==> config.mk <==
export PLATFORM = asap7
export DESIGN_NAME = maze_player_ctrl
export DESIGN_NICKNAME = d
export VERILOG_FILES = /design/src/rtl/maze_player_ctrl.sv
export SDC_FILE = /design/constraint.sdc
export NUM_CORES = 1
export LEC_CHECK = 0
export BUFFER_PORTS_ARGS = -buffer_cell BUFx2_ASAP7_75t_R
export CORE_ASPECT_RATIO = 1.75
export CORE_MARGIN = 1
export CORE_UTILIZATION = 30
export CORNER = TC
export CTS_BUF_LIST = BUFx4_ASAP7_75t_R
export DETAILED_ROUTE_END_ITERATION = 8
export PLACE_DENSITY = 0.56
export SLEW_MARGIN = 40
export SYNTH_ARGS = -nofsm -noshare
export SYNTH_HDL_FRONTEND = slang
export SYNTH_SLANG_ARGS = --single-unit
==> constraint.sdc <==
# times in ps, capacitances in fF
create_clock -name clk -period 1060 [get_ports clk]
set_clock_uncertainty 5 [all_clocks]
set_input_delay 53 -clock clk [delete_from_list [all_inputs] [get_ports clk]]
set_output_delay 53 -clock clk [all_outputs]
set_load 3 [all_outputs]
==> src/rtl/maze_player_ctrl.sv <==
// maze_player_ctrl: moves a player token through the wall map produced by
// maze_generator. Handles button priority, hold-to-repeat, wall/bound checks,
// move counting and goal detection. All outputs are registered.
module maze_player_ctrl #(
  parameter int COLS          = 10,
  parameter int ROWS          = 15,
  parameter int GOAL_X        = 9,
  parameter int GOAL_Y        = 14,
  parameter int REPEAT_DELAY  = 8,
  parameter int REPEAT_PERIOD = 4
) (
  input  logic                         clk,
  input  logic                         rst,
  input  logic                         maze_ready,
  input  logic [COLS*(ROWS+1)-1:0]     h_walls,
  input  logic [ROWS*(COLS+1)-1:0]     v_walls,
  input  logic                         btn_up,
  input  logic                         btn_down,
  input  logic                         btn_left,
  input  logic                         btn_right,
  output logic [3:0]                   pos_x,
  output logic [3:0]                   pos_y,
  output logic [15:0]                  moves,
  output logic                         bump,
  output logic                         win
);

  localparam int HW_W = COLS * (ROWS + 1);
  localparam int VW_W = ROWS * (COLS + 1);
  localparam int HI_W = $clog2(HW_W);
  localparam int VI_W = $clog2(VW_W);
  // hold_cnt never exceeds REPEAT_DELAY-1, so clog2(REPEAT_DELAY) bits suffice
  localparam int HC_W = $clog2(REPEAT_DELAY);

  localparam logic [HC_W-1:0] LP_HOLD_LAST   = HC_W'(REPEAT_DELAY - 1);
  localparam logic [HC_W-1:0] LP_HOLD_RELOAD = HC_W'(REPEAT_DELAY - REPEAT_PERIOD);
  localparam logic [3:0]      LP_LAST_X      = 4'(COLS - 1);
  localparam logic [3:0]      LP_LAST_Y      = 4'(ROWS - 1);
  localparam logic [3:0]      LP_GOAL_X      = 4'(GOAL_X);
  localparam logic [3:0]      LP_GOAL_Y      = 4'(GOAL_Y);

  typedef enum logic [2:0] {
    DIR_NONE  = 3'd0,
    DIR_UP    = 3'd1,
    DIR_DOWN  = 3'd2,
    DIR_LEFT  = 3'd3,
    DIR_RIGHT = 3'd4
  } dir_t;

  typedef enum logic [1:0] {
    ST_WAIT = 2'd0,
    ST_PLAY = 2'd1,
    ST_WIN  = 2'd2
  } state_t;

  state_t            r_state;
  dir_t              r_prev_dir;
  logic [HC_W-1:0]   r_hold_cnt;
  logic [3:0]        r_pos_x;
  logic [3:0]        r_pos_y;
  logic [15:0]       r_moves;
  logic              r_bump;
  logic              r_win;

  dir_t              w_dir;
  logic              w_req;
  logic [HC_W-1:0]   w_hold_nxt;
  logic [HI_W-1:0]   w_h_idx_up;
  logic [HI_W-1:0]   w_h_idx_down;
  logic [VI_W-1:0]   w_v_idx_left;
  logic [VI_W-1:0]   w_v_idx_right;
  logic              w_blocked;
  logic [3:0]        w_nx;
  logic [3:0]        w_ny;
  state_t            w_state_nxt;
  logic [3:0]        w_pos_x_nxt;
  logic [3:0]        w_pos_y_nxt;
  logic [15:0]       w_moves_nxt;
  logic              w_bump_nxt;
  logic              w_win_nxt;

  // Fixed-priority direction decode: up > down > left > right
  always_comb begin
    w_dir = DIR_NONE;
    if (btn_up) begin
      w_dir = DIR_UP;
    end else if (btn_down) begin
      w_dir = DIR_DOWN;
    end else if (btn_left) begin
      w_dir = DIR_LEFT;
    end else if (btn_right) begin
      w_dir = DIR_RIGHT;
    end else begin
      w_dir = DIR_NONE;
    end
  end

  // Move request generation: fresh press, or auto-repeat once the hold counter expires
  always_comb begin
    w_req      = 1'b0;
    w_hold_nxt = r_hold_cnt;
    if (w_dir != DIR_NONE && w_dir != r_prev_dir) begin
      w_req      = 1'b1;
      w_hold_nxt = '0;
    end else if (w_dir != DIR_NONE && r_hold_cnt == LP_HOLD_LAST) begin
      w_req      = 1'b1;
      w_hold_nxt = LP_HOLD_RELOAD;
    end else if (w_dir != DIR_NONE) begin
      w_hold_nxt = r_hold_cnt + 1'b1;
    end else begin
      w_hold_nxt = '0;
    end
  end

  // Wall bit indices around the current cell (always in range for a legal position)
  always_comb begin
    w_h_idx_up    = HI_W'(int'(r_pos_y) * COLS + int'(r_pos_x));
    w_h_idx_down  = HI_W'((int'(r_pos_y) + 1) * COLS + int'(r_pos_x));
    w_v_idx_left  = VI_W'(int'(r_pos_y) * (COLS + 1) + int'(r_pos_x));
    w_v_idx_right = VI_W'(int'(r_pos_y) * (COLS + 1) + int'(r_pos_x) + 1);
  end

  // Candidate position and blocked test for the active direction (walls used live)
  always_comb begin
    w_blocked = 1'b1;
    w_nx      = r_pos_x;
    w_ny      = r_pos_y;
    case (w_dir)
      DIR_UP: begin
        w_blocked = (r_pos_y == 4'd0) || h_walls[w_h_idx_up];
        w_ny      = r_pos_y - 4'd1;
      end
      DIR_DOWN: begin
        w_blocked = (r_pos_y == LP_LAST_Y) || h_walls[w_h_idx_down];
        w_ny      = r_pos_y + 4'd1;
      end
      DIR_LEFT: begin
        w_blocked = (r_pos_x == 4'd0) || v_walls[w_v_idx_left];
        w_nx      = r_pos_x - 4'd1;
      end
      DIR_RIGHT: begin
        w_blocked = (r_pos_x == LP_LAST_X) || v_walls[w_v_idx_right];
        w_nx      = r_pos_x + 4'd1;
      end
      default: begin
        w_blocked = 1'b1;
      end
    endcase
  end

  // Game FSM next-state and next-output logic
  always_comb begin
    w_state_nxt = r_state;
    w_pos_x_nxt = r_pos_x;
    w_pos_y_nxt = r_pos_y;
    w_moves_nxt = r_moves;
    w_bump_nxt  = 1'b0;
    w_win_nxt   = r_win;
    case (r_state)
      ST_WAIT: begin
        w_pos_x_nxt = 4'd0;
        w_pos_y_nxt = 4'd0;
        w_moves_nxt = 16'd0;
        w_win_nxt   = 1'b0;
        if (maze_ready) begin
          w_state_nxt = ST_PLAY;
        end else begin
          w_state_nxt = ST_WAIT;
        end
      end
      ST_PLAY: begin
        if (!maze_ready) begin
          w_state_nxt = ST_WAIT;
          w_pos_x_nxt = 4'd0;
          w_pos_y_nxt = 4'd0;
          w_moves_nxt = 16'd0;
          w_win_nxt   = 1'b0;
        end else if (w_req && w_blocked) begin
          w_bump_nxt = 1'b1;
        end else if (w_req) begin
          w_pos_x_nxt = w_nx;
          w_pos_y_nxt = w_ny;
          if (r_moves != 16'hFFFF) begin
            w_moves_nxt = r_moves + 16'd1;
          end else begin
            w_moves_nxt = r_moves;
          end
          if (w_nx == LP_GOAL_X && w_ny == LP_GOAL_Y) begin
            w_state_nxt = ST_WIN;
            w_win_nxt   = 1'b1;
          end else begin
            w_state_nxt = ST_PLAY;
          end
        end else begin
          w_state_nxt = ST_PLAY;
        end
      end
      ST_WIN: begin
        if (!maze_ready) begin
          w_state_nxt = ST_WAIT;
          w_pos_x_nxt = 4'd0;
          w_pos_y_nxt = 4'd0;
          w_moves_nxt = 16'd0;
          w_win_nxt   = 1'b0;
        end else begin
          w_state_nxt = ST_WIN;
        end
      end
      default: begin
        w_state_nxt = ST_WAIT;
        w_pos_x_nxt = 4'd0;
        w_pos_y_nxt = 4'd0;
        w_moves_nxt = 16'd0;
        w_win_nxt   = 1'b0;
      end
    endcase
  end

  // State, hold tracking and output registers with synchronous reset
  always_ff @(posedge clk) begin
    if (rst) begin
      r_state    <= ST_WAIT;
      r_prev_dir <= DIR_NONE;
      r_hold_cnt <= '0;
      r_pos_x    <= 4'd0;
      r_pos_y    <= 4'd0;
      r_moves    <= 16'd0;
      r_bump     <= 1'b0;
      r_win      <= 1'b0;
    end else begin
      r_state    <= w_state_nxt;
      r_prev_dir <= w_dir;
      r_hold_cnt <= w_hold_nxt;
      r_pos_x    <= w_pos_x_nxt;
      r_pos_y    <= w_pos_y_nxt;
      r_moves    <= w_moves_nxt;
      r_bump     <= w_bump_nxt;
      r_win      <= w_win_nxt;
    end
  end

  assign pos_x = r_pos_x;
  assign pos_y = r_pos_y;
  assign moves = r_moves;
  assign bump  = r_bump;
  assign win   = r_win;

endmodule

; After elaboration in Yosys (flattened, before gate mapping)
; Index checks and enable logic that the tools add are counted.
[word_totals]
ff_bits = 34
in_bits = 332
elab_cells = 114
out_inout_bits = 26
[op_classes]
n_bitwise = 3
magnitude_cmp = 4
n_eq_ne = 18
n_reduce_logical = 18
mux = 48
add_sub_neg = 11
multipliers = 3
[ops]
columns = op, n
row1 = two-way mux 16 bit, 5
row2 = < comparator 8 x 9 -> 1 bit (second input constant), 4
row3 = binary-select mux 1 bit (select 8 bit), 4
row4 = case mux 16 bit (2 select lines), 1
row5 = case mux 4 bit (2 select lines), 4
row6 = two-way mux 4 bit, 7
row7 = adder 8 x 4 -> 8 bit, 3
row8 = two-way mux 3 bit, 6
row9 = adder 16 x 1 -> 16 bit (second input constant), 1
row10 = equality test 4 bit (second input constant), 4
row11 = != test 16 bit (second input constant), 1
row12 = two-way mux 1 bit, 13
row13 = != test 3 bit (second input constant), 4
row14 = two-way mux 2 bit, 5
row15 = adder 4 x 1 -> 4 bit (second input constant), 2
row16 = adder 8 x 1 -> 8 bit (second input constant), 1
row17 = logical NOT 4 bit, 2
row18 = multiplier 4 x 4 -> 8 bit (second input constant), 1
row19 = AND reduction 4 bit, 2
row20 = subtractor 4 x 1 -> 4 bit (second input constant), 2
row21 = multiplier 4 x 3 -> 7 bit (second input constant), 1
row22 = multiplier 5 x 3 -> 7 bit (second input constant), 1
row23 = equality test 3 x 2 -> 1 bit (second input constant), 2
row24 = equality test 3 bit (second input constant), 2
row25 = 19 further kinds, 27

; Longest topological paths before layout
; Gate-level depths: netlist of run 1.
[depth]
word_depth = 13
mapped_depth = 24
ltp_nobuf = 19

; Worst setup path after synthesis of run 1
; No wires, ideal clock.
[synth_timing]
path_type = register to register
startpoint = register r_pos_y[0] (netlist: pos_y[0])
endpoint = register r_moves[4] (netlist: moves[4])
synth_period_minus_slack_ps = 827.7
setup_slack_ps = 232.3
t_arrival_ps = 802.8
setup_time_ps = 19.9
t_required_ps = 1035.1
path_stages_with_launch = 21
cell_sequence = DFFHQNx1 > BUFx6f > BUFx3 > BUFx2 > BUFx2 > XNOR2x2 > XNOR2x2 > FAx1 > FAx1 > INVx1 > AND3x1 > BUFx2 > OA211x2 > OR4x1 > OA211x2 > AO32x1 > OA21x2 > AO31x2 > BUFx6f > OAI22x1 > AO22x2
[synth_via]
elab_chain_cells = 10
word_cells_on_any_way = 26
classes_between = add/sub: 5 / mul: 3 / eq/ne: 2 / mux: 9 / reduce/logical: 7
[synth_rtl]
columns = element, line_no
row1 = "start, declared", 60  ; logic [3:0] r_pos_y;
row2 = "start signal, assigned", 235  ; r_pos_y <= w_pos_y_nxt;
row3 = multiplier 4 x 4 -> 8 bit or adder 4 x 1 -> 5 bit (tied branches), "119, 120, 118"
row4 = adder 8 x 4 -> 8 bit or multiplier 5 x 3 -> 7 bit (tied branches), "119, 120, 118"
row5 = adder 8 x 1 -> 8 bit or adder 8 x 4 -> 8 bit (tied branches), "120, 118"
row6 = binary-select mux 1 bit (select 8 bit) (on tied branches), "142, 134"
row7 = two-way mux 1 bit (on tied branches), "142, 134"
row8 = logical OR 1 bit (on tied branches), "142, 134"
row9 = case mux 1 bit (4 select lines) (*), 128  ; case (w_dir)
row10 = logical AND 1 bit (*), 178  ; end else if (w_req && w_blocked) begin
row11 = != test 3 bit (no line) (*), --
row12 = AND reduction 4 bit (no line) (*), --
row13 = "end signal, assigned", 236  ; r_moves <= w_moves_nxt;
row14 = "end, declared", 61  ; logic [15:0] r_moves;
; Every way passes the cells marked *; elsewhere a longest branch is shown, timed or not. The select of a mux whose other input is x is not followed.
; A chain may end at the register's enable or synchronous reset.

; Worst setup path in the final report of run 1
[layout_timing]
startpoint = register r_pos_y[0] (netlist: pos_y[0])
endpoint = register r_moves[6] (netlist: moves[6])
; The elaborated chain is that of the path after synthesis.

==> flow_summary.json, run 1 <==
{
  "die_area_sq_um": 641,
  "setup_viol_count_final": 0,
  "crit_path_max_incr_delay_ps": 96,
  "first_pass_iters": 4,
  "synth_area_leaders": "OA211x2, NAND2x1, DFFHQNx1, BUFx2, AO21x1",
  "endpoint_kind": "register",
  "ios": 358,
  "gp_congestion": 0.592,
  "root_buffer": "BUFx4",
  "syn-num-nets": 1957,
  "drtIter0Drc": 594,
  "grt_max_degree": 171,
  "cts.sinks": 34,
  "grt_remaining_overflow": 0,
  "rsz0062_at_grt": "no",
  "critPathMaxFanout": 17,
  "die_height_um": 32.8,
  "die_x_um": 19.6,
  "dpl.hpwl_mm": 4.49,
  "instances_no_fill": 2085,
  "critPathSlowestCell": "DFFHQNx1",
  "power_density_nw_per_um2": 864,
  "area_growth_pct": 16.7,
  "min_period_over_period": 0.802,
  "utilization": 0.353,
  "cp.arrival_ps": 888,
  "ys_seq_elements": 34,
  "ys_seq_area_frac": 0.0611,
  "cts_tree": "done",
  "status": "complete, no violations",
  "fin_crit_ps": 850,
  "fp-row-count": 113,
  "synth-async-reset-ratio": 0,
  "hold_depth": 2,
  "syn-cell-area_sq_um": 162,
  "layout-drive-gt1-share": 0.491,
  "maxSlewViolCount": 0,
  "synth_most_common_cell": "OA211x2",
  "cts.hold.buffers_added": 0,
  "grt_pass1_vias": 15100,
  "avgSynthCellArea_sq_um": 0.100,
  "synth_cells": 1617,
  "clock_latency_ps": 56,
  "max_freq_mhz": 1180,
  "cts_max_path_buffers": 2,
  "synth_cell_types": 47,
  "required_ps": 1098,
  "tightest_slew_ps": 234,
  "ir_worst_vdd_mv": 0.431,
  "ys.flop_type": "DFFHQNx1",
  "startpoint_type": "register",
  "yosysTopAreaCell": "OA211x2",
  "route.detailed.drc": 0,
  "path_clk_slew_ps": 22,
  "r2r_cells": 15,
  "wl_mm": 5.69,
  "dr_total_vias": 16800,
  "grt_pass1_wl_mm": 8.35,
  "hold_violations": 0,
  "port_buffers": 357,
  "cts_made_buffers": 5,
  "n_antenna_cell": 0,
  "crit_path_cell_trace": "XNOR2x2 -> XNOR2x2 -> FAx1 -> FAx1 -> BUFx3 -> INVx1 -> NAND3x1 -> OA211x2 -> OR4x1 -> OA211x2 -> AO32x1 -> OA21x2 -> AO31x2 -> OA21x2 -> OAI22x1",
  "start_util": 0.303,
  "yosys.area.top_type_share": 0.207,
  "nNetsFinal": 2198,
  "vias_per_cell": 8.03,
  "nFillCells": 2781,
  "core_area_sq_um": 535,
  "finalSetupTns_ps": 0,
  "synth_common_cells": "OA211x2, INVx1, NAND2x1",
  "slew_headroom": 0.267,
  "ys_warn_count": 1,
  "hp-class": "primary input to register",
  "track_usage": 0.101,
  "place_inst": 2066,
  "htreeDepth": 2,
  "ctsResizeCount": 0,
  "ant_nets": 0,
  "path_class": "register to register",
  "leakagePower_nw": 179,
  "drv_cap": 0,
  "postCtsSetupRepairBufs": 0,
  "post_drt_wl_per_cell_um": 2.73
}
cell families (layout without fill, tap and decap cells):
logic type / after synthesis / after routing / synth area share
and+or+nand+nor: 567 / 567 / 0.320
AOI/OAI and AO/OA: 613 / 613 / 0.445
DFF: 34 / 34 / 0.0611
buffers and inverters: 359 / 601 / 0.129
adders and majority gates: 11 / 11 / 0.0125
xor gates and xnor gates: 33 / 33 / 0.0327
layout by cell type (no fill, tap or decap), types with 47 or more instances in the layout:
master / count
AND2x2: 76
AND3x1: 52
AO21x1: 103
BUFx2: 357
INVx1: 202
NAND2x1: 196
OA211x2: 288
OA21x2: 54
OR3x1: 92
OR4x1: 47
metrics by stage:
| stage | power, W | area [sq um] | hold WS [ps] | worst slack (ps) |
|---|---|---|---|---|
| after detailed placement | 0.000140 | 186 | 50.6 | 208 |
| after floorplan | 0.000107 | 162 | 48.4 | 232 |
| after CTS | 0.000163 | 186 | 18.0 | 206 |
| after global placement | 0.000139 | 185 | 50.0 | 220 |
| after global routing | 0.000169 | 189 | 18.0 | 181 |
| final | 0.000164 | 189 | 20.2 | 210 |
layer usage:
metal	up-vias	GRT usage	routed length, um
M1	6353	-	-
M2	8957	0.216	2000
M3	1280	0.223	2910
M4	161	0.0293	607
M5	0	0.0186	166
M6	0	0	0
M7	-	0	0
final cells by class:
class / count / area [sq um] / share of cell area
Clock inverter: 2 / 0.117 / 0.000616
Inverter: 205 / 9.01 / 0.0476
Tap cell: 226 / 6.59 / 0.0348
Timing Repair Buffer: 388 / 31.6 / 0.167
Clock buffer: 6 / 0.612 / 0.00324
Sequential cell: 34 / 9.94 / 0.0525
Multi-Input combinational cell: 1224 / 131 / 0.694
sequential cells by signal, summed over array words and instances (netlist names):
name / flops
bump: 1
r_hold_cnt: 3
pos_x: 4
r_prev_dir: 3
win: 1
moves: 16
r_state: 2
pos_y: 4
worst max-delay path: cells and delay by family, from the launching register on:
| kind | cells | cell delay (ps) |
|---|---|---|
| AOI/OAI and AO/OA | 7 | 274 |
| buffers and inverters | 2 | 109 |
| DFF | 1 | 96 |
| and+or+nand+nor | 2 | 96 |
| xor gates and xnor gates | 2 | 89 |
| adders and majority gates | 2 | 153 |
worst paths after layout:
path                             endpoint              startpoint  slack, ps
setup / recovery    moves[6]$_SDFFE_PP0P_   pos_y[0]$_SDFFE_PP0P_        210
hold / removal    r_state[0]$_SDFFE_PP0P_              maze_ready         20
setup reg to reg    moves[6]$_SDFFE_PP0P_   pos_y[0]$_SDFFE_PP0P_        210
hold reg to reg    moves[13]$_SDFFE_PP0P_  moves[13]$_SDFFE_PP0P_         51
power by group:
group          internal (W)  switching (W)  leakage, nW  total (W)
combinational     0.0000555      0.0000452          171   0.000101
sequential        0.0000382    0.000000507         7.57  0.0000387
clock             0.0000107      0.0000133        0.819  0.0000240
total              0.000104      0.0000590          179   0.000164
No activity file was read; power rests on OpenSTA's default activity.
==> inputs of run 2 (changes only) <==
--- a/config.mk
+++ b/config.mk
@@ -5,6 +5,7 @@
 export SDC_FILE = /design/constraint.sdc
 export NUM_CORES = 1
 export LEC_CHECK = 0
+export ABC_AREA = 1
 export BUFFER_PORTS_ARGS = -buffer_cell BUFx2_ASAP7_75t_R
 export CORE_ASPECT_RATIO = 1.75
 export CORE_MARGIN = 1
@@ -12,7 +13,7 @@
 export CORNER = TC
 export CTS_BUF_LIST = BUFx4_ASAP7_75t_R
 export DETAILED_ROUTE_END_ITERATION = 8
-export PLACE_DENSITY = 0.56
+export PLACE_DENSITY = 0.58
 export SLEW_MARGIN = 40
 export SYNTH_ARGS = -nofsm -noshare
 export SYNTH_HDL_FRONTEND = slang
==> constraint.sdc (replaced) <==
# times in ps, capacitances in fF
create_clock -name clk -period 685 [get_ports clk]
set_clock_uncertainty 5 [all_clocks]
set_input_delay 34.25 -clock clk [delete_from_list [all_inputs] [get_ports clk]]
set_output_delay 34.25 -clock clk [all_outputs]
set_load 3 [all_outputs]
==> run 2 against run 1 <==
  * Synthesized cell count rose by 4.3%
  * Combinational power rose by 140%
  * Clock power rose by 68%
  * Sequential share of layout area fell by 0.41 points
  * Cell area rose by 8.5%
  * Core utilization rose by 0.71 points
  * Sequential power rose by 56%
  * Synthesized area rose by 6.1%
  * Cell count rose by 7.7%
  * Non-clock buffer count rose by 55
==> flow_summary.json, run 2 <==
{
  "synth_common_cells": "AOI21x1, OAI21x1, NOR2x1",
  "slew_headroom": 0.255,
  "tightest_slew_ps": 238,
  "leakagePower_nw": 185,
  "setup_viol_count_final": 0,
  "rsz0062_at_grt": "yes",
  "ir_worst_vdd_mv": 0.519,
  "route.detailed.drc": 0,
  "cts.sinks": 34,
  "cts_made_buffers": 5,
  "rrSetupSlack_ps": 23,
  "syn-cell-area_sq_um": 172,
  "fp-row-count": 117,
  "port_buffers": 357,
  "n_antenna_cell": 0,
  "hp-start": "maze_ready",
  "ios": 358,
  "dr_wl_m4_um": 561,
  "path_class": "register to register",
  "post_drt_wl_per_cell_um": 2.43,
  "finalSetupTns_ps": 0,
  "syn-num-nets": 2027,
  "maxSlewViolCount": 0,
  "yosys.area.top_type_share": 0.138,
  "largest_reg_flops": 16,
  "switching_share": 0.449,
  "grt_remaining_overflow": 0,
  "hold_violations": 0,
  "start_util": 0.302,
  "cts_max_path_buffers": 2,
  "nFillCells": 2964,
  "die_height_um": 33.7,
  "combPwrFrac": 0.706,
  "utilization": 0.361,
  "core_area_sq_um": 570,
  "nNetsFinal": 2351,
  "grt_pass1_vias": 15200,
  "synth_area_leaders": "AOI21x1, OAI21x1, NOR2x1, NAND2x1, AO21x1",
  "vias_per_cell": 7.17,
  "m3_length_mm": 2.84,
  "avgSynthCellArea_sq_um": 0.102,
  "drtIter0Drc": 225,
  "synth_most_common_cell": "AOI21x1",
  "placed_cell_area_sq_um": 202,
  "first_pass_iters": 4,
  "clock_latency_ps": 55,
  "min_period_over_period": 0.967,
  "max_freq_mhz": 1510,
  "startpoint_type": "register",
  "synth_cell_types": 41,
  "die_x_um": 20.1,
  "fin_total_pwr_w": 0.000343,
  "endpoint_kind": "register",
  "hp-class": "primary input to register",
  "track_usage": 0.0936,
  "ant_nets": 0,
  "place_inst": 2222,
  "clkPwrFrac": 0.117,
  "ys_seq_area_frac": 0.0576,
  "cts.hold.buffers_added": 0,
  "gp_congestion": 0.579,
  "wl_mm": 5.45,
  "ys_seq_elements": 34,
  "htreeDepth": 2,
  "ys.flop_type": "DFFHQNx1",
  "p_int_w": 0.000189,
  "mostFrequentLayoutCell": "BUFx2",
  "ys_warn_count": 1,
  "path_clk_slew_ps": 20,
  "die_area_sq_um": 677,
  "dr_total_vias": 16100,
  "cts_tree": "done",
  "required_ps": 724,
  "cp.arrival_ps": 701,
  "grt_max_degree": 91,
  "yosysTopAreaCell": "AOI21x1",
  "root_buffer": "BUFx4",
  "drt-m2-wl_mm": 1.90,
  "reg2reg_from": "pos_y[0]$_SDFFE_PP0P_",
  "power_density_nw_per_um2": 1670,
  "instances_no_fill": 2246,
  "mostFrequentLayoutCells": "BUFx2, AOI21x1, OAI21x1",
  "design_area_sq_um": 205,
  "fin_crit_ps": 662,
  "switchingPower_w": 0.000154,
  "synth_cells": 1687,
  "seqPwrFrac": 0.176,
  "crit_start": "pos_y[0]$_SDFFE_PP0P_",
  "layout-drive-gt1-share": 0.357,
  "dpl.hpwl_mm": 4.55,
  "grt_pass1_wl_mm": 8.25,
  "drv_cap": 0,
  "status": "complete, no violations",
  "area_growth_pct": 19.3,
  "critPathMaxFanout": 31,
  "synth-async-reset-ratio": 0
}
## run 2: per-stage QoR
step                      setup slack (ps)  hold slack [ps]
final                                 22.6             8.76
after floorplan                      -17.5             46.9
after CTS                             2.89             7.41
after detailed placement              -104             49.2
after global routing                 -7.86             7.10
after global placement               -91.9             49.0
## run 2: layout make-up
| class | count | area, sq um | share of cell area |
|---|---|---|---|
| sequential | 34 | 9.94 | 0.0484 |
| clock buffer | 8 | 0.816 | 0.00397 |
| tap | 234 | 6.82 | 0.0332 |
| inverter | 175 | 7.93 | 0.0386 |
| timing repair buffer | 443 | 35.5 | 0.173 |
| multi-input combinational | 1352 | 144 | 0.703 |
## run 2: metal layers
metal,part of all wire,track usage
M2,0.35,0.192
M3,0.52,0.206
M4,0.10,0.0335
M5,0.028,0.0190
M6,0,0
M7,0,0
## run 2: worst paths after layout
kind	to	cells after the start
min	r_state[0]$_SDFFE_PP0P_	3
max	moves[11]$_SDFFE_PP0P_	23
min reg2reg	win$_SDFFE_PP0P_	1
max reg2reg	moves[11]$_SDFFE_PP0P_	23
## run 2: power by group through the flow
stage | clock network (W) | logic, W | registers, W
6_report | 0.0000402 | 0.000242 | 0.0000605
3_3_place_gp | 0 | 0.000238 | 0.0000629
4_1_cts | 0.0000405 | 0.000241 | 0.0000606
3_5_place_dp | 0 | 0.000239 | 0.0000629
2_1_floorplan | 0 | 0.000179 | 0.0000628
5_1_grt | 0.0000423 | 0.000253 | 0.0000606
## run 2: cells by family after synthesis
kind of cell / after synthesis / share of synthesized area
xor+xnor: 37 / 0.0346
compound gates: 707 / 0.468
simple gates: 598 / 0.324
fa+ha+maj: 9 / 0.0102
flops: 34 / 0.0576
buf+inv: 302 / 0.106
## run 2: what timing repair did
item                                    CTS  global route
setup buffers                             6             6
gates resized for setup                   3            12
endpoints found under the setup margin   28            26
pin swaps                                 5             9
gates cloned                              0             3
## run 2: critical path, cell delays in order (launching register included)
cell and delay [ps]:
DFFHQNx1 61, BUFx6f 35, XOR2x2 45, FAx1 47
BUFx3 27, BUFx8 31, NOR2x1 45, BUFx6f 42
AO22x1 38, AO21x1 33, INVx1 17, OAI21x1 14
NAND2x1 15, OAI21x1 12, OAI21x1 16, OAI21x1 12
OAI21x1 15, OAI21x1 12, AOI21x1 17, AOI21x1 23
BUFx6f 29, NAND2x1 14, NAND2x1 12, NOR2x1 12
==> inputs of run 3 (changes only) <==
==> constraint.sdc (replaced) <==
# times in ps, capacitances in fF
create_clock -name clk -period 685 [get_ports clk]
set_clock_uncertainty 5 [all_clocks]
set_input_delay 34.25 -clock clk [delete_from_list [all_inputs] [get_ports clk]]
set_output_delay 34.25 -clock clk [all_outputs]
set_load 1 [all_outputs]
==> run 3 against run 2 <==
  * Fmax down 0.40%
  * Worst hold slack got worse by 3.0 ps
  * Global-route usage shrank 0.058 points
==> flow_summary.json, run 3 (same netlist as run 2, synthesis figures left out) <==
{
  "fp-row-count": 117,
  "area_growth_pct": 19.5,
  "cts.hold.buffers_added": 0,
  "startpoint_type": "register",
  "cts_made_buffers": 5,
  "instances_no_fill": 2248,
  "start_util": 0.302,
  "cp.arrival_ps": 699,
  "combPwrFrac": 0.716,
  "route.detailed.drc": 0,
  "routed.top_layer": "M5",
  "die_height_um": 33.7,
  "die_x_um": 20.1,
  "nFillCells": 2874,
  "rsz0062_at_grt": "no",
  "track_usage": 0.0930,
  "min_period_over_period": 0.971,
  "hp-class": "primary input to register",
  "dpl.hpwl_mm": 4.52,
  "drtIter0Drc": 241,
  "core_area_sq_um": 570,
  "path_clk_slew_ps": 23,
  "endpoint_kind": "register",
  "dr_wl_m4_um": 570,
  "m3_length_mm": 2.83,
  "ir_worst_vdd_mv": 0.699,
  "largest_reg_flops": 16,
  "wl_mm": 5.36,
  "grt_remaining_overflow": 0,
  "cts.sinks": 34,
  "critPathSlowestCell": "DFFHQNx1",
  "leakagePower_nw": 186,
  "htreeDepth": 2,
  "first_pass_iters": 4,
  "switchingPower_w": 0.000156,
  "mostFrequentLayoutCell": "BUFx2",
  "tightest_slew_ps": 197,
  "cts_max_path_buffers": 2,
  "cts_tree": "done",
  "dr_total_vias": 16100,
  "seqPwrFrac": 0.178,
  "mostFrequentLayoutCells": "BUFx2, AOI21x1, OAI21x1",
  "fin_crit_ps": 665,
  "critPathMaxFanout": 68,
  "clock_latency_ps": 56,
  "fin_total_pwr_w": 0.000340,
  "grt_pass1_wl_mm": 8.24,
  "ios": 358,
  "post_drt_wl_per_cell_um": 2.38,
  "max_freq_mhz": 1500,
  "vias_per_cell": 7.15,
  "root_buffer": "BUFx4",
  "gp_congestion": 0.583,
  "slew_headroom": 0.386,
  "crit_path_cell_trace": "BUFx4f -> XOR2x2 -> FAx1 -> BUFx3 -> BUFx3 -> BUFx6f -> OA21x2 -> OAI21x1 -> AND2x2 -> NAND2x1 -> AOI22x1 -> AOI21x1 -> NOR2x1 -> AOI21x1 -> AOI21x1 -> OAI21x1 -> AOI21x1 -> AOI21x1 -> BUFx3 -> OAI21x1 -> AOI21x1",
  "path_class": "register to register",
  "status": "complete, no violations",
  "nNetsFinal": 2353,
  "port_buffers": 357,
  "switching_share": 0.458,
  "grt_pass1_vias": 15100,
  "hold_violations": 0,
  "drt-m2-wl_mm": 1.83,
  "clkPwrFrac": 0.106,
  "drv_cap": 0,
  "path_common_cell": "AOI21x1",
  "maxSlewViolCount": 0,
  "p_int_w": 0.000184,
  "setup_viol_count_final": 0,
  "place_inst": 2227,
  "n_antenna_cell": 0,
  "die_area_sq_um": 677,
  "layout-drive-gt1-share": 0.357,
  "power_density_nw_per_um2": 1650,
  "grt_max_degree": 108,
  "required_ps": 719,
  "crit_path_max_incr_delay_ps": 60,
  "ant_nets": 0
}
run 3: metal layers:
metal / up-vias / track usage
M1: 6335 / -
M2: 8677 / 0.188
M3: 951 / 0.210
M4: 102 / 0.0333
M5: 0 / 0.0151
M6: 0 / 0
M7: - / 0
run 3: critical path, delay by kind of cell, from the launching register on:
family,cells,cell delay [ps]
adder cells (fa/ha/maj),1,44
AND/OR/NAND/NOR,3,51
flip-flops,1,60
AO/OA/AOI/OAI,11,220
XOR/XNOR,1,46
buffers and inverters,5,173
run 3: final timing paths:
path	from	endpoint	slack [ps]	cells past startpoint
hold / removal	maze_ready	r_state[0]$_SDFFE_PP0P_	6	3
setup / recovery	pos_y[0]$_SDFFE_PP0P_	moves[0]$_SDFFE_PP0P_	20	21
setup reg to reg	pos_y[0]$_SDFFE_PP0P_	moves[0]$_SDFFE_PP0P_	20	21
hold reg to reg	win$_SDFFE_PP0P_	win$_SDFFE_PP0P_	49	1
run 3: timing repair:
| action | in CTS | in global routing |
|---|---|---|
| pin swaps | 2 | 2 |
| cloned | 0 | 1 |
| setup buffers | 4 | 5 |
| gates resized for setup | 2 | 4 |
| hold endpoints to repair | 0 | 0 |
| setup endpoints to repair | 28 | 24 |
run 3: layout make-up:
type	count	area, sq um	share of cell area
Multi-Input combinational cell	1352	144	0.702
Sequential cell	34	9.94	0.0483
Tap cell	234	6.82	0.0332
Clock inverter	3	0.204	0.000992
Timing Repair Buffer	445	36.0	0.175
Inverter	175	7.90	0.0384
Clock buffer	5	0.510	0.00248
run 3: power by group through the flow:
stage | sequential (W) | combinational [W] | clock, W
after floorplan | 0.0000628 | 0.000178 | 0
after global placement | 0.0000629 | 0.000238 | 0
after detailed placement | 0.0000629 | 0.000240 | 0
after CTS | 0.0000605 | 0.000241 | 0.0000363
after global routing | 0.0000605 | 0.000254 | 0.0000378
final | 0.0000605 | 0.000243 | 0.0000360
run 3: stage by stage:
step                      instance area (sq um)  setup TNS, ps   util  setup WS, ps  hold slack (ps)
final                                       206              0  0.361          20.0             5.73
after global routing                        206              0  0.361          1.57             5.16
after CTS                                   204              0  0.358          3.74             4.85
after detailed placement                    203          -1842  0.356         -79.3             50.2
after global placement                      203          -1577  0.355         -69.2             48.8
after floorplan                             172           -333      -         -17.0             46.9
